The PDK used here is IHP SG13G2 with a modified .lib file: the timing, capacitance and power values were changed, while the .lef, .gds and wire RC files are unchanged. All results below are for the modified .lib, and differ from what the original PDK gives.

## config.mk

```make
export PLATFORM = ihp-sg13g2
export DESIGN_NAME = seg7_scan_display
export DESIGN_NICKNAME = d
export VERILOG_FILES = /design/src/rtl/seg7_scan_display.sv
export SDC_FILE = /design/constraint.sdc
export NUM_CORES = 1
export LEC_CHECK = 0
export BUFFER_PORTS_ARGS = -buffer_cell sg13g2_buf_2
export CORE_MARGIN = 24
export CORE_UTILIZATION = 45
export CTS_CLUSTER_DIAMETER = 40
export DETAILED_ROUTE_END_ITERATION = 16
export GPL_TIMING_DRIVEN = 0
export LIB_FILES = /design/modified/sg13g2_stdcell_typ_1p20V_25C.lib
export PLACE_DENSITY = 0.75
export SLEW_MARGIN = 20
export SYNTH_ARGS = -nofsm -noshare
export SYNTH_HDL_FRONTEND = slang
export SYNTH_SLANG_ARGS = --single-unit
```

## constraint.sdc

```tcl
create_clock -name clk -period 2.1 [get_ports clk]
set_clock_uncertainty 0.15 [all_clocks]
set_input_delay 0.21 -clock clk [delete_from_list [all_inputs] [get_ports clk]]
set_output_delay 0.21 -clock clk [all_outputs]
set_load 0.01 [all_outputs]
```

## src/rtl/seg7_scan_display.sv

```systemverilog
// ---------------------------------------------------------------------------
// seg7_scan_display
//   Multi-digit 7-segment display driver. A binary value captured on load_i
//   is converted to hex nibbles (one cycle) or unsigned decimal BCD
//   (sequential double-dabble, one bit per cycle), then committed atomically
//   to the display register. DIGITS digits share one segment bus and are lit
//   one at a time, each for REFRESH_DIV clock cycles.
//
// Ports
//   clk         system clock
//   rst_n       asynchronous active-low reset
//   load_i      1-cycle strobe: capture data_i / hex_mode_i, start conversion
//   data_i      binary value to display (DATA_W bits)
//   hex_mode_i  1: hexadecimal, 0: unsigned decimal
//   blank_lz_i  1: blank leading zeros (digit 0 never blanked), live input
//   busy_o      conversion in progress; load_i ignored while high
//   ovf_o       last loaded value does not fit in DIGITS digits
//   seg_o       segments {g,f,e,d,c,b,a}, registered
//   dig_o       digit enables, bit i = digit i, registered
// ---------------------------------------------------------------------------
module seg7_scan_display #(
  parameter int DATA_W         = 16,
  parameter int DIGITS         = 5,
  parameter int REFRESH_DIV    = 50000,
  parameter bit SEG_ACTIVE_LOW = 1'b1,
  parameter bit DIG_ACTIVE_LOW = 1'b1
) (
  input  logic              clk,
  input  logic              rst_n,
  input  logic              load_i,
  input  logic [DATA_W-1:0] data_i,
  input  logic              hex_mode_i,
  input  logic              blank_lz_i,
  output logic              busy_o,
  output logic              ovf_o,
  output logic [6:0]        seg_o,
  output logic [DIGITS-1:0] dig_o
);

  // Decimal digits needed for a DATA_W-bit value: floor(0.3*W)+1 matches
  // floor(W*log10(2))+1 for every width in 4..32.
  localparam int DEC_DIGITS = (DATA_W * 3) / 10 + 1;
  localparam int BCD_N      = (DEC_DIGITS > DIGITS) ? DEC_DIGITS : DIGITS;
  localparam int BCD_W      = 4 * BCD_N;
  localparam int DISP_W     = 4 * DIGITS;
  localparam int CNT_W      = $clog2(DATA_W);
  localparam int RC_W       = $clog2(REFRESH_DIV);
  localparam int IDX_W      = (DIGITS > 1) ? $clog2(DIGITS) : 1;

  typedef enum logic [1:0] {
    S_IDLE   = 2'd0,
    S_CONV   = 2'd1,
    S_UPDATE = 2'd2
  } state_t;

  state_t             state_q, state_d;
  logic               hex_q;
  logic [DATA_W-1:0]  bin_q;
  logic [BCD_W-1:0]   bcd_q;
  logic               spill_q;
  logic [CNT_W-1:0]   cnt_q;
  logic [DISP_W-1:0]  disp_q;
  logic               ovf_q;
  logic [RC_W-1:0]    refresh_q;
  logic [IDX_W-1:0]   idx_q;
  logic [6:0]         seg_q, seg_d;
  logic [DIGITS-1:0]  dig_q, dig_d;

  logic [BCD_W-1:0]   bcd_adj;
  logic [DISP_W-1:0]  hex_nib;
  logic               hex_ovf;
  logic               dec_ovf;
  logic [DIGITS-1:0]  blank_vec;
  logic               last_bit;

  // -------------------------------------------------------------------------
  // Control FSM
  // -------------------------------------------------------------------------
  always_ff @(posedge clk or negedge rst_n) begin
    if (!rst_n) begin
      state_q <= S_IDLE;
    end else begin
      state_q <= state_d;
    end
  end

  assign last_bit = (cnt_q == CNT_W'(DATA_W - 1));

  always_comb begin
    state_d = state_q;
    case (state_q)
      S_IDLE:   if (load_i) state_d = S_CONV;
      S_CONV:   if (hex_q || last_bit) state_d = S_UPDATE;
      S_UPDATE: state_d = S_IDLE;
      default:  state_d = S_IDLE;
    endcase
  end

  always_comb begin
    busy_o = (state_q != S_IDLE);
  end

  // -------------------------------------------------------------------------
  // Conversion datapath
  // -------------------------------------------------------------------------
  // Double-dabble add-3 on every BCD nibble >= 5 before the shift.
  for (genvar gi = 0; gi < BCD_N; gi++) begin : g_add3
    assign bcd_adj[4*gi +: 4] = (bcd_q[4*gi +: 4] >= 4'd5) ?
                                (bcd_q[4*gi +: 4] + 4'd3) : bcd_q[4*gi +: 4];
  end

  if (DATA_W >= DISP_W) begin : g_hex_wide
    assign hex_nib = bin_q[DISP_W-1:0];
  end else begin : g_hex_narrow
    assign hex_nib = DISP_W'(bin_q);
  end

  if (DATA_W > DISP_W) begin : g_hex_ovf
    assign hex_ovf = |bin_q[DATA_W-1:DISP_W];
  end else begin : g_hex_noovf
    assign hex_ovf = 1'b0;
  end

  // spill_q catches a bit shifted out of the BCD register; with the digit
  // count sized above it stays clear, but it keeps the overflow flag honest.
  if (BCD_N > DIGITS) begin : g_dec_ovf
    assign dec_ovf = spill_q | (|bcd_q[BCD_W-1:DISP_W]);
  end else begin : g_dec_noovf
    assign dec_ovf = spill_q;
  end

  always_ff @(posedge clk or negedge rst_n) begin
    if (!rst_n) begin
      hex_q   <= 1'b0;
      bin_q   <= '0;
      bcd_q   <= '0;
      spill_q <= 1'b0;
      cnt_q   <= '0;
      disp_q  <= '0;
      ovf_q   <= 1'b0;
    end else begin
      case (state_q)
        S_IDLE: begin
          if (load_i) begin
            hex_q   <= hex_mode_i;
            bin_q   <= data_i;
            bcd_q   <= '0;
            spill_q <= 1'b0;
            cnt_q   <= '0;
          end
        end
        S_CONV: begin
          if (!hex_q) begin
            bcd_q   <= {bcd_adj[BCD_W-2:0], bin_q[DATA_W-1]};
            spill_q <= spill_q | bcd_adj[BCD_W-1];
            bin_q   <= {bin_q[DATA_W-2:0], 1'b0};
            cnt_q   <= cnt_q + CNT_W'(1);
          end
        end
        S_UPDATE: begin
          disp_q <= hex_q ? hex_nib : bcd_q[DISP_W-1:0];
          ovf_q  <= hex_q ? hex_ovf : dec_ovf;
        end
        default: ;
      endcase
    end
  end

  assign ovf_o = ovf_q;

  // -------------------------------------------------------------------------
  // Scan and decode
  // -------------------------------------------------------------------------
  always_ff @(posedge clk or negedge rst_n) begin
    if (!rst_n) begin
      refresh_q <= '0;
      idx_q     <= '0;
    end else if (refresh_q == RC_W'(REFRESH_DIV - 1)) begin
      refresh_q <= '0;
      idx_q     <= (idx_q == IDX_W'(DIGITS - 1)) ? '0 : idx_q + IDX_W'(1);
    end else begin
      refresh_q <= refresh_q + RC_W'(1);
    end
  end

  // Digit i is a leading zero when it and every digit above it are zero.
  for (genvar gi = 0; gi < DIGITS; gi++) begin : g_blank
    if (gi == 0) begin : g_lsd
      assign blank_vec[gi] = 1'b0;
    end else begin : g_upper
      assign blank_vec[gi] = blank_lz_i & ~ovf_q & (disp_q[DISP_W-1:4*gi] == '0);
    end
  end

  function automatic logic [6:0] nib_to_seg(input logic [3:0] n);
    case (n)
      4'h0: nib_to_seg = 7'h3F;
      4'h1: nib_to_seg = 7'h06;
      4'h2: nib_to_seg = 7'h5B;
      4'h3: nib_to_seg = 7'h4F;
      4'h4: nib_to_seg = 7'h66;
      4'h5: nib_to_seg = 7'h6D;
      4'h6: nib_to_seg = 7'h7D;
      4'h7: nib_to_seg = 7'h07;
      4'h8: nib_to_seg = 7'h7F;
      4'h9: nib_to_seg = 7'h6F;
      4'hA: nib_to_seg = 7'h77;
      4'hB: nib_to_seg = 7'h7C;
      4'hC: nib_to_seg = 7'h39;
      4'hD: nib_to_seg = 7'h5E;
      4'hE: nib_to_seg = 7'h79;
      default: nib_to_seg = 7'h71;
    endcase
  endfunction

  always_comb begin
    logic [6:0] code;
    if (ovf_q) begin
      code = 7'h40;
    end else if (blank_vec[idx_q]) begin
      code = 7'h00;
    end else begin
      code = nib_to_seg(disp_q[{idx_q, 2'b00} +: 4]);
    end
    seg_d = code ^ {7{SEG_ACTIVE_LOW}};
    dig_d = (DIGITS'(1) << idx_q) ^ {DIGITS{DIG_ACTIVE_LOW}};
  end

  always_ff @(posedge clk or negedge rst_n) begin
    if (!rst_n) begin
      seg_q <= {7{SEG_ACTIVE_LOW}};
      dig_q <= {DIGITS{DIG_ACTIVE_LOW}};
    end else begin
      seg_q <= seg_d;
      dig_q <= dig_d;
    end
  end

  assign seg_o = seg_q;
  assign dig_o = dig_q;

endmodule

```

## ihp-sg13g2_excerpts/config.mk

```make
# Excerpt of ihp-sg13g2/config.mk
# A value set with ?= is a default, which the design's own settings replace.
export DONT_USE_CELLS += \
sg13g2_lgcp_1 \
sg13g2_sighold \
sg13g2_slgcp_1 \
sg13g2_dfrbp_2
export IO_PLACER_V ?= Metal2
export IO_PLACER_H ?= Metal3
export CORE_MARGIN ?= 17.5
export PLACE_DENSITY ?= 0.65
export MIN_ROUTING_LAYER    ?= Metal2
export MAX_ROUTING_LAYER    ?= Metal5
```

## ihp-sg13g2_excerpts/tech.lef

```lef
# Excerpt of ihp-sg13g2/lef/sg13g2_tech.lef
LAYER Metal2
  TYPE ROUTING ;
  DIRECTION VERTICAL ;
  PITCH 0.48 ;
  WIDTH 0.20 ;
END Metal2
LAYER Metal3
  TYPE ROUTING ;
  DIRECTION HORIZONTAL ;
  PITCH 0.42 ;
  WIDTH 0.20 ;
END Metal3
LAYER Metal4
  TYPE ROUTING ;
  DIRECTION VERTICAL ;
  PITCH 0.48 ;
  WIDTH 0.20 ;
END Metal4
LAYER Metal5
  TYPE ROUTING ;
  DIRECTION HORIZONTAL ;
  PITCH 0.42 ;
  WIDTH 0.20 ;
END Metal5
# Excerpt of ihp-sg13g2/lef/sg13g2_stdcell.lef
SITE CoreSite
  CLASS CORE ;
  SIZE 0.48 BY 3.78 ;
END CoreSite
```

## ihp-sg13g2_excerpts/setRC.tcl

```tcl
# Excerpt of ihp-sg13g2/setRC.tcl
# Resistance in kohm and capacitance in pF, per um of wire. Final timing uses extracted values instead.
set_layer_rc -layer Metal2 -resistance 2.53519E-03 -capacitance 1.69121E-04
set_layer_rc -layer Metal3 -resistance 1.54329E-03 -capacitance 1.82832E-04
set_layer_rc -layer Metal4 -resistance 6.31424E-04 -capacitance 1.66454E-04
set_layer_rc -layer Metal5 -resistance 6.84051E-04 -capacitance 8.57431E-05
set_wire_rc -signal -resistance 2.07259E-03 -capacitance 1.73072E-04
set_wire_rc -clock -resistance 2.48603E-03 -capacitance 1.44812E-04
```

## ihp-sg13g2_excerpts/modified/cells.lib

```liberty
/* modified .lib (not the original values) */
/* An excerpt, not the whole library; the values are the modified ones that the flow read. It holds,
   for a selection of cell families, the type with the most instances after synthesis of the first
   run. Some cells of the worst setup path after layout of the first run are included. Some of that
   path's arcs have their delay table, with only the index points near the path's slews and loads.
   Where several tables fit an arc's edges, the slowest sets its delay; tables that set no delay on
   this path are left out. The other tables are samples, cut to their first index points. Other
   cells, attributes and tables are omitted. */
/* /design/modified/sg13g2_stdcell_typ_1p20V_25C.lib (modified) */
library (sg13g2_stdcell_typ_1p20V_25C) {
  delay_model : table_lookup;
  capacitive_load_unit (1,pf);
  leakage_power_unit : "1pW";
  time_unit : "1ns";
  voltage_unit : "1V";
  nom_voltage : 1.2;
  power_lut_template (POWER_7x7ds1) {
    variable_1 : input_transition_time;
    variable_2 : total_output_net_capacitance;
  }
  lu_table_template (TIMING_DELAY_7x7ds1) {
    variable_1 : input_net_transition;
    variable_2 : total_output_net_capacitance;
  }
  power_lut_template (passive_POWER_7x1ds1) {
    variable_1 : input_transition_time;
  }
  cell (sg13g2_a21oi_1) {
    area : 9.072;
    cell_leakage_power : 73.2653;
    pin (Y) {
      direction : "output";
      function : "!((A1*A2)+B1)";
    }
    pin (A1) {
      direction : "input";
      capacitance : 0.00253169;
    }
    pin (A2) {
      direction : "input";
      capacitance : 0.00256157;
    }
    pin (B1) {
      direction : "input";
      capacitance : 0.00241776;
    }
  }
  cell (sg13g2_a221oi_1) {
    area : 14.5152;
    pin (Y) {
      direction : "output";
      function : "!((A1*A2)+(B1*B2)+C1)";
      timing () {
        related_pin : "B2";
        timing_sense : negative_unate;
        timing_type : combinational;
        when : "(A1 * !A2 * B1 * !C1)";
        cell_rise (TIMING_DELAY_7x7ds1) {
          index_1 ("0.0186, 0.0966, 0.174");
          index_2 ("0.001, 0.0234");
          values ( \
            "0.145977, 0.417384", \
            "0.185323, 0.459122", \
            "0.214185, 0.495504" \
          );
        }
      }
    }
    pin (A1) {
      direction : "input";
      capacitance : 0.0024919;
    }
    pin (A2) {
      direction : "input";
      capacitance : 0.00252207;
    }
    pin (B1) {
      direction : "input";
      capacitance : 0.00245661;
    }
    pin (B2) {
      direction : "input";
      capacitance : 0.0025373;
    }
    pin (C1) {
      direction : "input";
      capacitance : 0.00239896;
    }
  }
  cell (sg13g2_and2_1) {
    area : 9.072;
    cell_leakage_power : 70.1811;
    pin (X) {
      direction : "output";
      function : "(A*B)";
      timing () {
        related_pin : "A";
        timing_sense : positive_unate;
        timing_type : combinational;
        cell_rise (TIMING_DELAY_7x7ds1) {
          index_1 ("0.0186, 0.0966, 0.174");
          index_2 ("0.001, 0.0234");
          values ( \
            "0.100772, 0.205325", \
            "0.149701, 0.255732", \
            "0.181809, 0.289096" \
          );
        }
      }
    }
    pin (A) {
      direction : "input";
      capacitance : 0.00244086;
    }
    pin (B) {
      direction : "input";
      capacitance : 0.00243468;
    }
  }
  cell (sg13g2_buf_1) {
    area : 7.2576;
    cell_leakage_power : 45.23;
    pin (X) {
      direction : "output";
      function : "A";
    }
    pin (A) {
      direction : "input";
      capacitance : 0.0024671;
    }
  }
  cell (sg13g2_buf_2) {
    area : 9.072;
    pin (X) {
      direction : "output";
      function : "A";
      timing () {
        related_pin : "A";
        timing_sense : positive_unate;
        timing_type : combinational;
        cell_rise (TIMING_DELAY_7x7ds1) {
          index_1 ("0.0966, 0.174, 0.3294");
          index_2 ("0.001, 0.0468");
          values ( \
            "0.0972487, 0.171312", \
            "0.122442, 0.198046", \
            "0.158904, 0.238906" \
          );
        }
      }
    }
    pin (A) {
      direction : "input";
      capacitance : 0.00285499;
    }
  }
  cell (sg13g2_dfrbpq_1) {
    area : 48.9888;
    cell_leakage_power : 326.73;
    pin (Q) {
      direction : "output";
      function : "IQ";
    }
    pin (CLK) {
      direction : "input";
      capacitance : 0.00296356;
      internal_power () {
        rise_power (passive_POWER_7x1ds1) {
          index_1 ("0.0186, 0.0966");
          values ( \
            "0.0117096, 0.0113001" \
          );
        }
      }
    }
    pin (D) {
      direction : "input";
      capacitance : 0.00151899;
    }
    pin (RESET_B) {
      direction : "input";
      capacitance : 0.00544273;
    }
    ff (IQ,IQN) {
      clear : "RESET_B'";
      clocked_on : "CLK";
      next_state : "D";
    }
  }
  cell (sg13g2_dfrbpq_2) {
    area : 50.8032;
    pin (Q) {
      direction : "output";
      function : "IQ";
      timing () {
        related_pin : "CLK";
        timing_sense : non_unate;
        timing_type : rising_edge;
        cell_fall (TIMING_DELAY_7x7ds1) {
          index_1 ("0.0186, 0.0966");
          index_2 ("0.001, 0.0468");
          values ( \
            "0.201823, 0.277294", \
            "0.247291, 0.322676" \
          );
        }
      }
    }
    pin (CLK) {
      direction : "input";
      capacitance : 0.00297359;
    }
    pin (D) {
      direction : "input";
      capacitance : 0.00152291;
    }
    pin (RESET_B) {
      direction : "input";
      capacitance : 0.00548987;
    }
    ff (IQ,IQN) {
      clear : "RESET_B'";
      clocked_on : "CLK";
      next_state : "D";
    }
  }
  cell (sg13g2_inv_1) {
    area : 5.4432;
    cell_leakage_power : 31.5016;
    pin (Y) {
      direction : "output";
      function : "!(A)";
      timing () {
        related_pin : "A";
        timing_sense : negative_unate;
        timing_type : combinational;
        cell_rise (TIMING_DELAY_7x7ds1) {
          index_1 ("0.0186, 0.0966, 0.174");
          index_2 ("0.001, 0.0234, 0.039");
          values ( \
            "0.0285849, 0.118007, 0.17811", \
            "0.0553684, 0.177057, 0.239555", \
            "0.0687484, 0.223832, 0.293619" \
          );
        }
      }
    }
    pin (A) {
      direction : "input";
      capacitance : 0.00232263;
    }
  }
  cell (sg13g2_mux2_1) {
    area : 18.144;
    cell_leakage_power : 115.779;
    pin (X) {
      direction : "output";
      function : "(!S*A0)+(S*A1)";
      timing () {
        related_pin : "A0";
        timing_sense : positive_unate;
        timing_type : combinational;
        cell_rise (TIMING_DELAY_7x7ds1) {
          index_1 ("0.0186, 0.0966");
          index_2 ("0.001, 0.0234");
          values ( \
            "0.0894269, 0.169364", \
            "0.129626, 0.209939" \
          );
        }
      }
      internal_power () {
        related_pin : "S";
        rise_power (POWER_7x7ds1) {
          index_1 ("0.0186, 0.0966, 0.174");
          index_2 ("0.001, 0.0234");
          values ( \
            "0.00599067, 0.00624186", \
            "0.00593038, 0.00616884", \
            "0.00590979, 0.00610152" \
          );
        }
      }
    }
    pin (A0) {
      direction : "input";
      capacitance : 0.00250249;
    }
    pin (A1) {
      direction : "input";
      capacitance : 0.00259615;
    }
    pin (S) {
      direction : "input";
      capacitance : 0.00454528;
    }
  }
  cell (sg13g2_nand2_1) {
    area : 7.2576;
    cell_leakage_power : 51.9972;
    pin (Y) {
      direction : "output";
      function : "!(A*B)";
    }
    pin (A) {
      direction : "input";
      capacitance : 0.00308795;
    }
    pin (B) {
      direction : "input";
      capacitance : 0.00318659;
    }
  }
  cell (sg13g2_nand2_2) {
    area : 10.8864;
    pin (Y) {
      direction : "output";
      function : "!(A*B)";
      timing () {
        related_pin : "A";
        timing_sense : negative_unate;
        timing_type : combinational;
        cell_rise (TIMING_DELAY_7x7ds1) {
          index_1 ("0.0966, 0.174, 0.3294");
          index_2 ("0.001, 0.0468, 0.078");
          values ( \
            "0.0732672, 0.243182, 0.327552", \
            "0.0900967, 0.30637, 0.400728", \
            "0.110273, 0.404856, 0.523715" \
          );
        }
      }
    }
    pin (A) {
      direction : "input";
      capacitance : 0.00598303;
    }
    pin (B) {
      direction : "input";
      capacitance : 0.00611305;
    }
  }
  cell (sg13g2_nor2_1) {
    area : 7.2576;
    cell_leakage_power : 53.9003;
    pin (Y) {
      direction : "output";
      function : "!(A+B)";
    }
    pin (A) {
      direction : "input";
      capacitance : 0.00279743;
    }
    pin (B) {
      direction : "input";
      capacitance : 0.00268554;
    }
  }
  cell (sg13g2_nor2_2) {
    area : 10.8864;
    pin (Y) {
      direction : "output";
      function : "!(A+B)";
      timing () {
        related_pin : "B";
        timing_sense : negative_unate;
        timing_type : combinational;
        cell_rise (TIMING_DELAY_7x7ds1) {
          index_1 ("0.0186, 0.0966");
          index_2 ("0.001, 0.0234, 0.039");
          values ( \
            "0.0593263, 0.189696, 0.276902", \
            "0.0985272, 0.254492, 0.343657" \
          );
        }
      }
    }
    pin (A) {
      direction : "input";
      capacitance : 0.00533905;
    }
    pin (B) {
      direction : "input";
      capacitance : 0.00515597;
    }
  }
  cell (sg13g2_o21ai_1) {
    area : 9.072;
    cell_leakage_power : 91.1808;
    pin (Y) {
      direction : "output";
      function : "!((A1+A2)*B1)";
      timing () {
        related_pin : "A1";
        timing_sense : negative_unate;
        timing_type : combinational;
        cell_rise (TIMING_DELAY_7x7ds1) {
          index_1 ("0.0186, 0.0966, 0.174");
          index_2 ("0.001, 0.0234");
          values ( \
            "0.0808782, 0.270589", \
            "0.115371, 0.309799", \
            "0.1378, 0.343356" \
          );
        }
      }
      internal_power () {
        related_pin : "B1";
        rise_power (POWER_7x7ds1) {
          index_1 ("0.0186, 0.0966");
          index_2 ("0.001, 0.0234");
          values ( \
            "0.00176066, 0.00229458", \
            "0.00160122, 0.0020492" \
          );
        }
      }
    }
    pin (A1) {
      direction : "input";
      capacitance : 0.00313554;
    }
    pin (A2) {
      direction : "input";
      capacitance : 0.00310676;
    }
    pin (B1) {
      direction : "input";
      capacitance : 0.00298496;
    }
  }
  cell (sg13g2_or2_1) {
    area : 9.072;
    cell_leakage_power : 71.2349;
    pin (X) {
      direction : "output";
      function : "(A+B)";
      timing () {
        related_pin : "A";
        timing_sense : positive_unate;
        timing_type : combinational;
        cell_rise (TIMING_DELAY_7x7ds1) {
          index_1 ("0.0186, 0.0966");
          index_2 ("0.001, 0.0234, 0.039");
          values ( \
            "0.0721494, 0.156596, 0.212191", \
            "0.119719, 0.204836, 0.260498" \
          );
        }
      }
    }
    pin (A) {
      direction : "input";
      capacitance : 0.00251812;
    }
    pin (B) {
      direction : "input";
      capacitance : 0.00234306;
    }
  }
  cell (sg13g2_xnor2_1) {
    area : 14.5152;
    cell_leakage_power : 81.8021;
    pin (Y) {
      direction : "output";
      function : "!(A^B)";
      timing () {
        related_pin : "A";
        timing_sense : non_unate;
        timing_type : combinational;
        cell_rise (TIMING_DELAY_7x7ds1) {
          index_1 ("0.0186, 0.0966, 0.174");
          index_2 ("0.001, 0.0234");
          values ( \
            "0.0647314, 0.221834", \
            "0.097506, 0.260114", \
            "0.117866, 0.293177" \
          );
        }
      }
    }
    pin (A) {
      direction : "input";
      capacitance : 0.00404769;
    }
    pin (B) {
      direction : "input";
      capacitance : 0.00366358;
    }
  }
}
```

(results with the modified .lib)
## Cells and area after synthesis of the first run, for the excerpt's cell types

Cells by type:

| cell | count | area of all instances (um^2) |
|---|---|---|
| dfrbpq_1 | 96 | 4,702.9 |
| nand2_1 | 54 | 391.9 |
| o21ai_1 | 47 | 426.4 |
| mux2_1 | 45 | 816.5 |
| inv_1 | 33 | 179.6 |
| nor2_1 | 28 | 203.2 |
| buf_1 | 23 | 166.9 |
| a21oi_1 | 22 | 199.6 |
| xnor2_1 | 18 | 261.3 |
| buf_2 | 9 | 81.6 |
| or2_1 | 9 | 81.6 |
| a221oi_1 | 5 | 72.6 |
| nor2_2 | 5 | 54.4 |
| and2_1 | 5 | 45.4 |
| nand2_2 | 1 | 10.9 |
| other types (18) | 106 | 1,129.7 |
| total | 506 | 8,824.5 |

## Cell delays on the worst setup path of the routed design of the first run

Loads are pin plus wire capacitance. Wire resistance can move a delay away from a plain table lookup.

| start of the path | value |
|---|---|
| kind | flip-flop to flip-flop |
| launch clock arrival | 0.3212 ns |

Arc by arc:

| cell | arc | transitions | input wire delay (ns) | input slew (ns) | output load (pF) | cell delay (ns) |
|---|---|---|---|---|---|---|
| dfrbpq_2 | CLK to Q | rise to fall | 0.0000 | 0.0308 | 0.0131 | 0.2288 |
| buf_4 | A to X | fall to fall | 0.0001 | 0.0403 | 0.0132 | 0.0846 |
| buf_4 | A to X | fall to fall | 0.0000 | 0.0265 | 0.0422 | 0.0981 |
| nor2_2 | B to Y | fall to rise | 0.0006 | 0.0475 | 0.0188 | 0.1849 |
| nand3_1 | C to Y | rise to fall | 0.0002 | 0.1826 | 0.0089 | 0.2904 |
| nand2_2 | A to Y | fall to rise | 0.0001 | 0.1962 | 0.0128 | 0.1516 |
| buf_2 | A to X | rise to rise | 0.0002 | 0.1209 | 0.0181 | 0.1329 |
| buf_8 | A to X | rise to rise | 0.0002 | 0.0519 | 0.0405 | 0.0908 |
| or2_1 | A to X | rise to rise | 0.0008 | 0.0350 | 0.0095 | 0.1143 |
| nand2_1 | B to Y | rise to fall | 0.0001 | 0.0626 | 0.0063 | 0.1368 |
| a221oi_1 | B2 to Y | fall to rise | 0.0001 | 0.1203 | 0.0040 | 0.2312 |

| end of the path | value |
|---|---|
| data arrival time | 2.0681 ns |
| data required time | 2.0765 ns |
| setup slack | 0.0084 ns |

(results with the modified .lib)
==> impl_metrics.tcl, run 1 <==
set metrics [dict create \
    htree_levels 4 \
    metal4_length_um 615 \
    cp-start-kind "flop" \
    grt_usage 0.0617 \
    n_antenna_cell 0 \
    status "complete, but fails checks" \
    crit_fanout 8 \
    rrSetupSlack_ns 0.008 \
    die_h_um 188 \
    die_area_um2 35400 \
    r2r-end "seg_o[4]" \
    final_cells 623 \
    grt_max_degree 17 \
    yosys_warnings 1 \
    placed_area_um2 9430 \
    final_util 0.555 \
    ys_types 33 \
    reg2reg_from "idx_q[2]" \
    clock.fmax_mhz 478 \
    power_density_nw_per_um2 603 \
    avgSynthCellArea_um2 17.4 \
    cp_slowest_cell "nand3_1" \
    finalWorstSetupSlack_ns 0.00839 \
    hp-start "data_i[5]" \
    antenna_found_initial 0 \
    finish.instance_area_um2 10500 \
    start_util 0.464 \
    placed_cells 581 \
    synth_area_um2 8830 \
    grt-ovfl-total 0 \
    wl_per_cell_um 26.1 \
    clkTransAtPathRegs_ns 0.03 \
    worstMarginPinSlew_ns 0.469 \
    cp_common_cell "buf_4" \
    sw_frac_of_total 0.254 \
    slew_headroom 0.813 \
    drive_gt1_frac 0.169 \
    root_buffer "buf_8" \
    p_sw_mw 1.62 \
    gp_congestion 0.495 \
    num_io_pins 35 \
    ant_nets 0 \
    crit_path_end_kind "flop" \
    tns_ns 0 \
    portBuffers 34 \
    wl_um 16200 \
    num_vias 3915 \
    synthToLayoutAreaGrowth_pct 19.5 \
    synth_fp_nets 527 \
    whs_endpoint "bin_q[5]" \
    wl_metal3_um 6520 \
    coreArea_um2 19000 \
    p_leak_nw 285 \
    hold-worst-slack_ns 0.0592 \
    grt_pass1_vias 3869 \
    max-cap-violations 0 \
    clkPwrFrac 0.208 \
    hpwl_um 12000 \
    p_total_mw 6.36 \
    hold_class "primary input to flop" \
    clock_latency_ns 0.32 \
    cts_tree "built" \
    clkSinkCount 96 \
    dr.pass1.iters 4 \
    cp.required_ns 2.08 \
    setup-violations-final 0 \
    wl_metal2_um 9090 \
    die_width_um 188 \
    num-fill-cells 1001 \
    rsz0062_at_grt "yes" \
    synth_seq_cells 96 \
    worstSetupPathType "flop to flop" \
    min_period_over_period 0.996 \
    seq_power_share 0.555 \
    preCtsSetupSlack_ns -0.331 \
    drc 0 \
    fin_nets 646 \
    clock_path_buffers 2 \
    violations "fanout limit" \
    synthCells 506 \
    finalMaxSlewViolations 0 \
    combPwrFrac 0.238 \
    p_int_mw 4.75 \
    slowest_delay_ns 0.29 \
    drv_fanout 1 \
    path_cells "buf_4 -> buf_4 -> nor2_2 -> nand3_1 -> nand2_2 -> buf_2 -> buf_8 -> or2_1 -> nand2_1 -> a221oi_1" \
    vias_per_cell 6.28 \
    critPathArrivalTime_ns 2.07 \
    holdPathStages 3 \
    ys_seq_area_frac 0.533 \
    drt-initial-drc-count 206 \
    nWellTaps 0 \
    grt_pass1_wl_um 25800 \
    fp-row-count 36 \
    ir_drop_mv 6.37 \
    fin_crit_ns 2.09 \
    cts_buffers 17 \
    hold_viol 0 \
    reg2regPathDepth 10 \
]
worst max-delay path by stage:
stage / start / to / depth (start not counted)
2_1_floorplan: refresh_q[1] / refresh_q[15] / 8
3_3_place_gp: state_q[1] / bcd_q[6] / 9
3_5_place_dp: state_q[1] / bcd_q[9] / 12
4_1_cts: idx_q[1] / seg_o[4] / 10
5_1_grt: idx_q[1] / seg_o[4] / 9
6_report: idx_q[2] / seg_o[4] / 10
routing by layer:
| metal | vias up | track usage | part of all wire |
|---|---|---|---|
| Metal4 | 0 | 0.00124 | 0.038 |
| Metal3 | 96 | 0.0883 | 0.40 |
| Metal2 | 1792 | 0.167 | 0.56 |
| Metal1 | 2027 | - | - |
| Metal5 | - | 0 | 0 |
state kept, by name, indices dropped and copies added (netlist names):
signal / count
bcd_q: 20
bin_q: 16
cnt_q: 4
dec_ovf: 1
dig_o: 5
disp_q: 20
hex_q: 1
idx_q: 3
ovf_o: 1
refresh_q: 16
seg_o: 7
state_q: 2
timing repair:
item | in CTS | in global routing
gates cloned | 0 | 0
setup buffers | 7 | 18
hold buffers | 2 | 0
gates resized for setup | 24 | 22
pin swaps | 16 | 21
endpoints found under the setup margin | 44 | 38
hold endpoints to repair | 2 | 0
cell usage after synthesis:
cell / count / area [um2]
inv_2: 1 / 7.26
nand3b_1: 1 / 12.7
xnor2_1: 18 / 261
o21ai_1: 47 / 426
nor3_2: 1 / 16.3
buf_1: 23 / 167
nand3_1: 16 / 145
a22oi_1: 19 / 206
nor2b_2: 1 / 12.7
a221oi_1: 5 / 72.6
buf_4: 4 / 58.1
and2_1: 5 / 45.4
and2_2: 1 / 10.9
buf_2: 9 / 81.6
a21oi_1: 22 / 200
nand2_1: 54 / 392
and3_1: 1 / 12.7
nor2b_1: 18 / 163
inv_1: 33 / 180
dfrbpq_1: 96 / 4700
nor2_2: 5 / 54.4
a21o_1: 2 / 25.4
nor4_1: 4 / 43.5
nand2_2: 1 / 10.9
or2_1: 9 / 81.6
xor2_1: 9 / 131
and4_1: 2 / 29.0
or4_1: 2 / 29.0
nor2_1: 28 / 203
nor3_1: 11 / 99.8
nand4_1: 5 / 54.4
nand2b_1: 8 / 72.6
mux2_1: 45 / 816
power groups by stage:
stage	Combinational [mW]	Sequential [mW]	Clock, mW
2_1_floorplan	0.951	3.47	0
3_3_place_gp	1.22	3.54	0
3_5_place_dp	1.36	3.55	0
4_1_cts	1.42	3.53	1.34
5_1_grt	1.67	3.57	1.41
6_report	1.51	3.53	1.32
worst max-delay path, delay by kind of cell, from the launching register on:
kind	cells	cell delay (ns)
DFF	1	0.23
and+or+nand+nor	5	0.87
AOI/OAI and AO/OA	1	0.23
buffers and inverters	4	0.40
cells in the final DEF, fill, tap and decap left out, drive strengths merged, types with 2 or more instances in the layout:
cell type | Yosys | layout
and2 | 6 | 6
a22oi | 19 | 19
buf | 36 | 151
mux2 | 45 | 45
a21oi | 22 | 22
dfrbpq | 96 | 96
inv | 34 | 34
nand2b | 8 | 8
nor4 | 4 | 4
and4 | 2 | 2
xnor2 | 18 | 18
o21ai | 47 | 47
dlygate4sd3 | 0 | 2
xor2 | 9 | 9
nand2 | 55 | 55
a21o | 2 | 2
nor2b | 19 | 19
nor2 | 33 | 33
or4 | 2 | 2
a221oi | 5 | 5
or2 | 9 | 9
nand3 | 16 | 16
nor3 | 12 | 12
nand4 | 5 | 5
cell type report:
cell class / instances / area, um2 / area share
sequential: 96 / 4710 / 0.447
clock buffer: 17 / 749 / 0.0710
timing repair buffer: 102 / 920 / 0.0872
multi-input combinational: 340 / 3680 / 0.349
inverter: 34 / 187 / 0.0177
buffer: 34 / 296 / 0.0280
cells by family after synthesis:
group                     count (synthesis)  synth area share
AOI/OAI and AO/OA                        95             0.105
DFF                                      96             0.533
and+or+nand+nor                         173             0.169
muxes                                    45            0.0925
buffers and inverters                    70            0.0559
xor gates and xnor gates                 27            0.0444
Note: power is estimated with default switching activity, not from simulation.
==> inputs of run 2 (changes only) <==
- HOLD_SLACK_MARGIN: default -> 0.02
- PLACE_DENSITY: 0.75 -> 0.6
(results with the modified .lib)
==> impl_metrics.tcl, run 2 (synthesized netlist as in run 1, its figures left out) <==
set metrics [dict create \
    status "complete, but fails checks" \
    violations "fanout limit" \
    clock_path_buffers 2 \
    cts_buffers 17 \
    clkTransAtPathRegs_ns 0.03 \
    slowest_delay_ns 0.26 \
    final_cells 632 \
    worstSetupPathType "flop to flop" \
    path_cells "buf_4 -> buf_8 -> nor2_2 -> buf_1 -> nand3_1 -> nand2_2 -> buf_4 -> nor2b_2 -> mux2_1 -> a221oi_1" \
    finalMaxSlewViolations 0 \
    cts_tree "built" \
    vias_per_cell 6.22 \
    grt_max_degree 17 \
    drv_fanout 1 \
    ir_drop_mv 7.31 \
    num_vias 3929 \
    finish.instance_area_um2 10700 \
    reg2regPathDepth 10 \
    portBuffers 34 \
    start_util 0.464 \
    hold_class "primary input to flop" \
    placed_cells 581 \
    antenna_found_initial 0 \
    drt-initial-drc-count 225 \
    die_h_um 188 \
    crit_fanout 8 \
    fin_nets 655 \
    cp.depth 10 \
    worstMarginPinSlew_ns 0.429 \
    num_io_pins 35 \
    dr.pass1.iters 4 \
    placed_area_um2 9430 \
    grt_pass1_vias 4055 \
    die_width_um 188 \
    slew_headroom 0.829 \
    drive_gt1_frac 0.174 \
    n_antenna_cell 0 \
    final_util 0.561 \
    grt_usage 0.0646 \
    nWellTaps 0 \
    drc 0 \
    fp-row-count 36 \
    hold_viol 0 \
    coreArea_um2 19000 \
    holdPathStages 3 \
    ant_nets 0 \
    fin_crit_ns 2.04 \
    layout_commonest_cell "dfrbpq_1" \
    gp_congestion 0.493 \
    grt_pass1_wl_um 26400 \
    path_delay_family "simple AND/OR/NAND/NOR gates" \
    min_period_over_period 0.971 \
    crit_path_end_kind "flop" \
    cp_common_cell "buf_4" \
    rrSetupSlack_ns 0.06 \
    rsz0062_at_grt "yes" \
    top_regs "bcd_q (20), disp_q (20)" \
    tns_ns 0 \
    cp-start-kind "flop" \
    wl_per_cell_um 26.4 \
    grt-ovfl-total 0 \
    root_buffer "buf_8" \
    htree_levels 4 \
    clkSinkCount 96 \
    crit_buf_inv 4 \
    wl_um 16700 \
    clock.fmax_mhz 490 \
    p_leak_nw 279 \
    synthToLayoutAreaGrowth_pct 20.8 \
    num-fill-cells 1035 \
    hold-worst-slack_ns 0.0535 \
    setup-violations-final 0 \
    max-cap-violations 0 \
    hpwl_um 12200 \
    cp.required_ns 2.10 \
    layout_common_cells "dfrbpq_1 (90), buf_1 (80), buf_2 (48), nand2_1 (48), o21ai_1 (47)" \
    clock_latency_ns 0.32 \
    die_area_um2 35400 \
    cp_slowest_cell "nor2b_2" \
    critPathArrivalTime_ns 2.04 \
    power_density_nw_per_um2 599 \
]
-- run 2: changes by cell type in the layout (fill, tap and decap cells not counted), sizes merged --
cell,delta
buf,+9
-- run 2: metal layers --
layer	wire length [um]	track usage	share of wire	up-vias
Metal1	-	-	-	2038
Metal2	9470	0.172	0.57	1798
Metal3	6860	0.0956	0.41	91
Metal4	337	0	0.020	2
Metal5	6	0	0.00036	-
-- run 2: path summary, 6_finish.rpt --
check | start | endpoint
min reg2reg | refresh_q[1] | refresh_q[1]
max reg2reg | idx_q[2] | seg_o[3]
min | data_i[15] | bin_q[15]
max | idx_q[2] | seg_o[3]
max in group asynchronous | rst_n | bin_q[4]
min in group asynchronous | rst_n | disp_q[9]
-- run 2: per-stage QoR --
step / worst slack, ns / power (mW)
6_report: 0.0600 / 6.39
5_1_grt: -0.0852 / 6.70
4_1_cts: 0.00466 / 6.34
3_5_place_dp: -0.325 / 4.93
3_3_place_gp: -0.00814 / 4.82
2_1_floorplan: 0.148 / 4.42
-- run 2: tightest hold or removal path: stages --
cell and delay [ns]:
buf_2 0.05, mux2_1 0.09, mux2_1 0.10
-- run 2: layout make-up --
class	count	area [um2]	area share
flip-flops and latches	96	4710	0.442
multi-input cells	340	3700	0.347
repair buffers	111	1020	0.0957
clock buffers	17	749	0.0703
plain buffers	34	292	0.0274
inverters	34	187	0.0175
-- run 2: power by group --
part,total [mW],internal [mW],switching (mW)
Combinational,1.53,0.667,0.859
Sequential,3.53,3.31,0.216
Clock,1.33,0.767,0.567
-- run 2: what timing repair did --
| item | in CTS | in global routing |
|---|---|---|
| setup buffers | 18 | 18 |
| endpoints found under the setup margin | 42 | 45 |
| gates cloned | 0 | 0 |
| hold buffers | 2 | 0 |
| endpoints found under the hold margin | 2 | 0 |
| pin swaps | 14 | 23 |
| resized for setup | 23 | 31 |
